### src/rtl/gray_seq_ctrl.sv
// gray_seq_ctrl: steps a binary count through [lo, hi] (up or down, optional
// wrap) and presents each word plus its Gray code over a valid/ready handshake.
//
// Build option: define GRAY_SEQ_CHK_EN to build the Gray-step checker that
// drives chk_err; without it chk_err is tied low.
//
// state  | meaning
// IDLE   | waiting for start; outputs quiet
// RUN    | presenting words, advancing on each accepted transfer
// DONE   | one-cycle completion pulse, then back to IDLE
module gray_seq_ctrl #(
  parameter int WIDTH = 4
) (
  input  logic             clk,
  input  logic             rst_n,
  input  logic             start,
  input  logic             stop,
  input  logic             dir,
  input  logic             wrap,
  input  logic [WIDTH-1:0] lo,
  input  logic [WIDTH-1:0] hi,
  input  logic             out_ready,
  output logic             out_valid,
  output logic [WIDTH-1:0] bin_out,
  output logic [WIDTH-1:0] gray_out,
  output logic             busy,
  output logic             done,
  output logic             cfg_err,
  output logic             chk_err
);

  typedef enum logic [1:0] {
    S_IDLE = 2'd0,
    S_RUN  = 2'd1,
    S_DONE = 2'd2
  } state_t;

  state_t           state_q, state_d;
  logic [WIDTH-1:0] count_q;
  logic [WIDTH-1:0] lo_q, hi_q;
  logic             dir_q, wrap_q;
  logic             cfg_err_q;

  logic             in_idle, in_run;
  logic             start_ok, start_bad;
  logic             xfer, at_end;
  logic [WIDTH-1:0] end_code, start_code;

  assign in_idle    = (state_q == S_IDLE);
  assign in_run     = (state_q == S_RUN);
  assign start_ok   = in_idle && start && (lo <= hi);
  assign start_bad  = in_idle && start && (lo > hi);
  assign xfer       = in_run && out_ready;
  assign end_code   = dir_q ? lo_q : hi_q;
  assign start_code = dir_q ? hi_q : lo_q;
  assign at_end     = (count_q == end_code);

  // State register.
  always_ff @(posedge clk or negedge rst_n) begin
    if (!rst_n) state_q <= S_IDLE;
    else        state_q <= state_d;
  end

  // Next-state logic; stop wins over end-of-sequence so an aborted run never pulses done.
  always_comb begin
    state_d = state_q;
    case (state_q)
      S_IDLE:  if (start_ok) state_d = S_RUN;
      S_RUN: begin
        if (stop)                         state_d = S_IDLE;
        else if (xfer && at_end && !wrap_q) state_d = S_DONE;
      end
      S_DONE:  state_d = S_IDLE;
      default: state_d = S_IDLE;
    endcase
  end

  // Outputs decoded from the state register.
  always_comb begin
    out_valid = in_run;
    busy      = in_run;
    done      = (state_q == S_DONE);
  end

  // Configuration latch, count stepping and the rejected-start pulse.
  always_ff @(posedge clk or negedge rst_n) begin
    if (!rst_n) begin
      count_q   <= '0;
      lo_q      <= '0;
      hi_q      <= '0;
      dir_q     <= 1'b0;
      wrap_q    <= 1'b0;
      cfg_err_q <= 1'b0;
    end else begin
      cfg_err_q <= start_bad;
      if (start_ok) begin
        lo_q    <= lo;
        hi_q    <= hi;
        dir_q   <= dir;
        wrap_q  <= wrap;
        count_q <= dir ? hi : lo;
      end else if (xfer && !stop) begin
        if (at_end) begin
          if (wrap_q) count_q <= start_code;
        end else if (dir_q) begin
          count_q <= count_q - WIDTH'(1);
        end else begin
          count_q <= count_q + WIDTH'(1);
        end
      end
    end
  end

  assign bin_out  = count_q;
  assign gray_out = count_q ^ (count_q >> 1);
  assign cfg_err  = cfg_err_q;

`ifdef GRAY_SEQ_CHK_EN
  logic [WIDTH-1:0] prev_gray_q;
  logic             exempt_q;
  logic             chk_err_q;

  // Each accepted word must differ from the previous one in exactly one bit,
  // except the first word of a run and the word following a range reload.
  always_ff @(posedge clk or negedge rst_n) begin
    if (!rst_n) begin
      prev_gray_q <= '0;
      exempt_q    <= 1'b0;
      chk_err_q   <= 1'b0;
    end else if (start_ok) begin
      exempt_q <= 1'b1;
    end else if (xfer) begin
      prev_gray_q <= gray_out;
      exempt_q    <= at_end;
      if (!exempt_q && ($countones(prev_gray_q ^ gray_out) != 1)) chk_err_q <= 1'b1;
    end
  end

  assign chk_err = chk_err_q;
`else
  assign chk_err = 1'b0;
`endif

endmodule

### config.mk
export PLATFORM = ihp-sg13g2
export DESIGN_NAME = gray_seq_ctrl
export DESIGN_NICKNAME = d
export VERILOG_FILES = /design/src/rtl/gray_seq_ctrl.sv
export SDC_FILE = /design/constraint.sdc
export NUM_CORES = 1
export LEC_CHECK = 0
export ABC_CLOCK_PERIOD_IN_PS = 1900
export BUFFER_PORTS_ARGS = -buffer_cell sg13g2_buf_1
export CAP_MARGIN = 40
export CORE_AREA = 20 20 83 86
export CTS_CLUSTER_DIAMETER = 30
export DETAILED_ROUTE_END_ITERATION = 12
export DIE_AREA = 0 0 103 106
export PLACE_DENSITY = 0.82
export SLEW_MARGIN = 0
export SYNTH_ARGS = -nofsm -noshare
export SYNTH_HDL_FRONTEND = slang
export SYNTH_SLANG_ARGS = --single-unit
### constraint.sdc
create_clock -name clk -period 1.9 [get_ports clk]
set_clock_uncertainty 0.1 [all_clocks]
set_input_delay 0.38 -clock clk [delete_from_list [all_inputs] [get_ports clk]]
set_output_delay 0.38 -clock clk [all_outputs]
set_load 0.01 [all_outputs]
Yosys cells after proc, flatten, opt, wreduce, memory -nomap -nowiden
Index checks and enable logic that the tools add are counted.
- output and inout port bits: 13
- register bits after elaboration: 17
- input port bits: 15
- reductions and logical operators: 13
- equality and inequality tests: 6
- add/sub/neg operators: 2
- bitwise logic cells: 1
- $lt $le $gt $ge: 2
- mux-type cells: 12
- operator list (operator ; number):
    2-to-1 mux 4 bit ; 8
    logical AND 1 bit ; 7
    2-to-1 mux 2 bit ; 3
    adder 4 x 1 -> 4 bit, second input constant ; 1
    equality test 4 bit ; 1
    > comparator 4 bit ; 1
    less-or-equal comparator 4 bit ; 1
    case mux 2 bit (2 select lines) ; 1
    AND reduction 2 bit ; 2
    subtractor 4 x 1 -> 4 bit, second input constant ; 1
    bitwise XOR 4 x 3 -> 4 bit ; 1
    inequality test 3 x 2 -> 1 bit, second input constant ; 1
    inequality test 3 bit, second input constant ; 1
    equality test 2 x 1 -> 1 bit, second input constant ; 1
    equality test 2 bit, second input constant ; 1
    zero test 1 bit ; 2
    zero test 2 bit ; 1
    inequality test 2 x 1 -> 1 bit, second input constant ; 1
    nonzero test 2 bit ; 1

Longest topological paths before layout
- depth in word-level cells: 7
- depth in mapped cells: 8
- gate-level depth less buffers: 6

Least setup slack after synthesis
OpenSTA, ideal clock, no wires.
- kind: input to register
- start: input lo[0]
- end: register lo_q[1]
- path slack: 0.455 ns
- path buffers: 2
- required time: 1.678 ns
- stages: 7
- data arrival time: 1.223 ns
- cell sequence: nor2b_1 a221oi_1 a221oi_1 nor3_1 buf_4 buf_4 mux2_1
- longest elaborated chain between the ends: 2
- ends and longest elaborated chain (item ; RTL line ; source):
    from (decl) ; 20 ; input logic [WIDTH-1:0] lo,
    less-or-equal comparator 4 bit ; 51 ; assign start_ok = in_idle && start && (lo <= hi);
    logical AND 1 bit ; 51 ;
    to (signal assigned) ; 97 ; lo_q <= lo;
    to (decl) ; 40 ; logic [WIDTH-1:0] lo_q, hi_q;
No other way between the ends.
A chain may end at the register's enable or synchronous reset.

Final worst setup path
- start: register dir_q
- end: register count_q[3], in the netlist bin_out[3]
- longest elaborated chain between the ends: 5
- elaborated cells on any way between the ends: 10
- ends and longest elaborated chain (item ; RTL line ; source):
    from (decl) ; 41 ; logic dir_q, wrap_q;
    from (signal assigned) ; 99 ; dir_q <= dir;
    2-to-1 mux 4 bit, on equally long branches ; 54, 55 ;
    equality test 4 bit / 2-to-1 mux 4 bit (equally long branches) ; 56, 104 ;
    2-to-1 mux 4 bit ; 103 ; if (at_end) begin
    2-to-1 mux 4 bit ; 102 ; end else if (xfer && !stop) begin
    2-to-1 mux 4 bit ; 96 ; if (start_ok) begin
    to (signal assigned) ; 101 ; count_q <= dir ? hi : lo;
    to (signal assigned) ; 104 ; if (wrap_q) count_q <= start_code;
    to (signal assigned) ; 106 ; count_q <= count_q - WIDTH'(1);
    to (decl) ; 39 ; logic [WIDTH-1:0] count_q;
Several ways; a longest one is shown, not always the timed one. The select of a mux whose other input is x is not followed.

==> results.py <==
metrics = {
    "run_status": {
        "status": "completed",
    },
    "pwr": {
        "p_leak_nw": 97.2,
        "peakVddDrop_v": 0.00539,
        "total_power_mw": 1.29,
        "p_per_area_mw_per_mm2": 545,
    },
    "synthesis": {
        "ys_ff_latch": 17,
        "synth_xor_area_share_pct": 4.66,
        "yosys_warnings": 1,
        "syn_area_mm2": 0.00218,
        "synthCells": 144,
        "ys_top_cells_by_area": "dfrbpq_1 38%, mux2_1 12%, o21ai_1 5.8%",
        "ys.flop_type": "dfrbpq_1",
        "synth_top_area_share_pct": 38.2,
        "synth_comb_area_leader": "simple AND/OR/NAND/NOR gates",
        "muxShareOfSynthArea_pct": 11.6,
        "ys_seq_area_share_pct": 38.2,
        "synthSimpleGateAreaFrac_pct": 24.0,
        "yosysMostFrequentCell": "dfrbpq_1",
        "yosys.area.top_type": "dfrbpq_1",
        "synth_compound_area_share_pct": 13.6,
        "syn_area_per_cell_um2": 15.1,
        "yosysUniqueCellTypes": 26,
        "yosys-top-cells-count": "17 x dfrbpq_1, 14 x mux2_1, 14 x o21ai_1",
        "syn-num-nets": 159,
    },
    "global_routing": {
        "grt_overflow": 0,
        "grt_pass1_wl_mm": 6.88,
        "track_usage_pct": 5.78,
        "antenna_found_initial": 0,
        "grt_max_degree": 9,
        "first_global_vias": 1128,
    },
    "hold_path": {
        "hold_class": "reg2reg",
    },
    "clock_tree": {
        "clk_latency_ps": 200,
        "htreeDepth": 2,
        "cts-buffers-inserted": 5,
        "clk_path_buf_depth": 2,
        "cts.reportedPaths.clkPinSlew_ps": 50,
        "cts.sinks": 17,
        "ctsResizeCount": 0,
        "ctsHoldBuffers": 0,
        "tritoncts": "built",
        "post-cts-setup-buffers": 0,
        "clock_tree.root_cell": "buf_2",
    },
    "floorplanning": {
        "die_w_um": 103,
        "start_util_pct": 57.8,
        "rows": 16,
        "coreArea_mm2": 0.00377,
        "die_y_um": 106,
        "ios": 28,
        "die_area_mm2": 0.0109,
        "taps": 0,
    },
    "placement": {
        "place.gp.congestion": 0.525,
        "postPlaceCellArea_mm2": 0.00231,
        "port_buffers": 26,
        "dpl.cell_count": 167,
        "hpwlAfterDp_mm": 3.49,
    },
    "job": {
        "maxCapViolations": 0,
    },
    "routing": {
        "drtIter0Drc": 92,
        "firstDrtPassIters": 4,
        "via_per_inst": 6.28,
        "num_vias": 1099,
        "antenna_left": 0,
        "wl_per_cell_um": 24.3,
        "drc": 0,
        "drt_wl_total_mm": 4.26,
    },
    "timing": {
        "hold_viol_final": 0,
        "whs_ps": 238,
        "max_freq_mhz": 560,
        "drv_fanout": 0,
        "worst_pin_slew_ps": 278,
        "period_minus_slack_ps": 1780,
        "relSlewSlack_pct": 88.9,
        "fin_crit_sh_pct": 93.9,
        "timing.setup.tns_ps": 0,
        "finalMaxSlewViolations": 0,
        "setup_viol": 0,
        "rsz0062_at_grt": "no",
    },
    "finish": {
        "num_antenna_cells": 0,
        "final_cell_area_mm2": 0.00238,
        "syn_to_final_growth_pct": 8.90,
        "drive_above_1_share_pct": 4.57,
        "final_cells": 175,
        "nNetsFinal": 189,
    },
    "critical_path": {
        "start_kind": "flip-flop",
        "path_max_fanout": 8,
        "cp.arrival_ps": 1730,
        "cp_data_required_time_ps": 1850,
        "worstSetupEndpointType": "flip-flop",
        "setup.worst_path.class": "reg2reg",
    },
}
routing by layer:
layer,up-vias,track usage [%],wire (um)
Metal1,569,-,-
Metal2,491,16.1,2250
Metal3,39,7.77,1790
Metal4,0,0.598,219
Metal5,-,0,0
final timing paths:
| path | startpoint | endpoint | slack [ps] | cells past startpoint |
|---|---|---|---|---|
| max | dir_q$_DFFE_PN0P_ | bin_out[3]$_DFFE_PN0P_ | 120 | 8 |
| min | hi_q[0]$_DFFE_PN0P_ | hi_q[0]$_DFFE_PN0P_ | 240 | 1 |
| max reg2reg | dir_q$_DFFE_PN0P_ | bin_out[3]$_DFFE_PN0P_ | 120 | 8 |
| min reg2reg | hi_q[0]$_DFFE_PN0P_ | hi_q[0]$_DFFE_PN0P_ | 240 | 1 |
| max in group asynchronous | rst_n | cfg_err$_DFF_PN0_ | 1030 | 2 |
| min in group asynchronous | rst_n | lo_q[2]$_DFFE_PN0P_ | 400 | 1 |
where the power goes:
part | internal [mW] | total, mW | switching (mW)
registers | 0.611 | 0.681 | 0.0701
clock network | 0.0570 | 0.143 | 0.0858
logic | 0.232 | 0.471 | 0.239
total | 0.899 | 1.29 | 0.395
metrics by stage:
| step | util (%) | setup WS, ps |
|---|---|---|
| 2_1_floorplan | - | 455 |
| 4_1_cts | 62.9 | 119 |
| 5_1_grt | 62.9 | 23.4 |
| 6_report | 62.9 | 116 |
| 3_5_place_dp | 61.3 | 142 |
| 3_3_place_gp | 61.3 | 239 |
area by class of cell:
type / instances / area [um2]
Timing Repair Buffer: 36 / 265
Sequential cell: 17 / 833
Clock inverter: 3 / 16.3
Inverter: 6 / 32.7
Clock buffer: 5 / 45.4
Multi-Input combinational cell: 107 / 1180
Fill cell: 209 / 1400
Tie cell: 1 / 7.26
cell usage in the layout, fill, tap and decap left out, drive strengths merged, types with 3 or more instances in the layout:
cell    count
a21o        4
a21oi       5
a221oi      5
buf        41
dfrbpq     17
inv         9
mux2       14
nand2      12
nand2b      4
nand3       3
nand4       5
nor2       11
nor2b       7
nor3        5
o21ai      14
or2         3
xnor2       4
xor2        3
cell families after synthesis:
family	count (synthesis)
simple gates	58
compound gates	28
buf+inv	19
flops	17
mux	14
xor+xnor	7
other cells	1
critical path, stage by stage, from the launching register on:
cell and delay [ps]:
dfrbpq_1 290, buf_1 140, mux2_1 180, xnor2_1 90, nand4_1 280, buf_2 200
nand2_1 50, nand4_1 170, o21ai_1 150
state kept, by name (all words and copies together), names as in the netlist:
signal   count
cfg_err      1
hi_q         4
dir_q        1
bin_out      4
state_q      2
lo_q         4
wrap_q       1
Power figures use the tool's default switching activity.
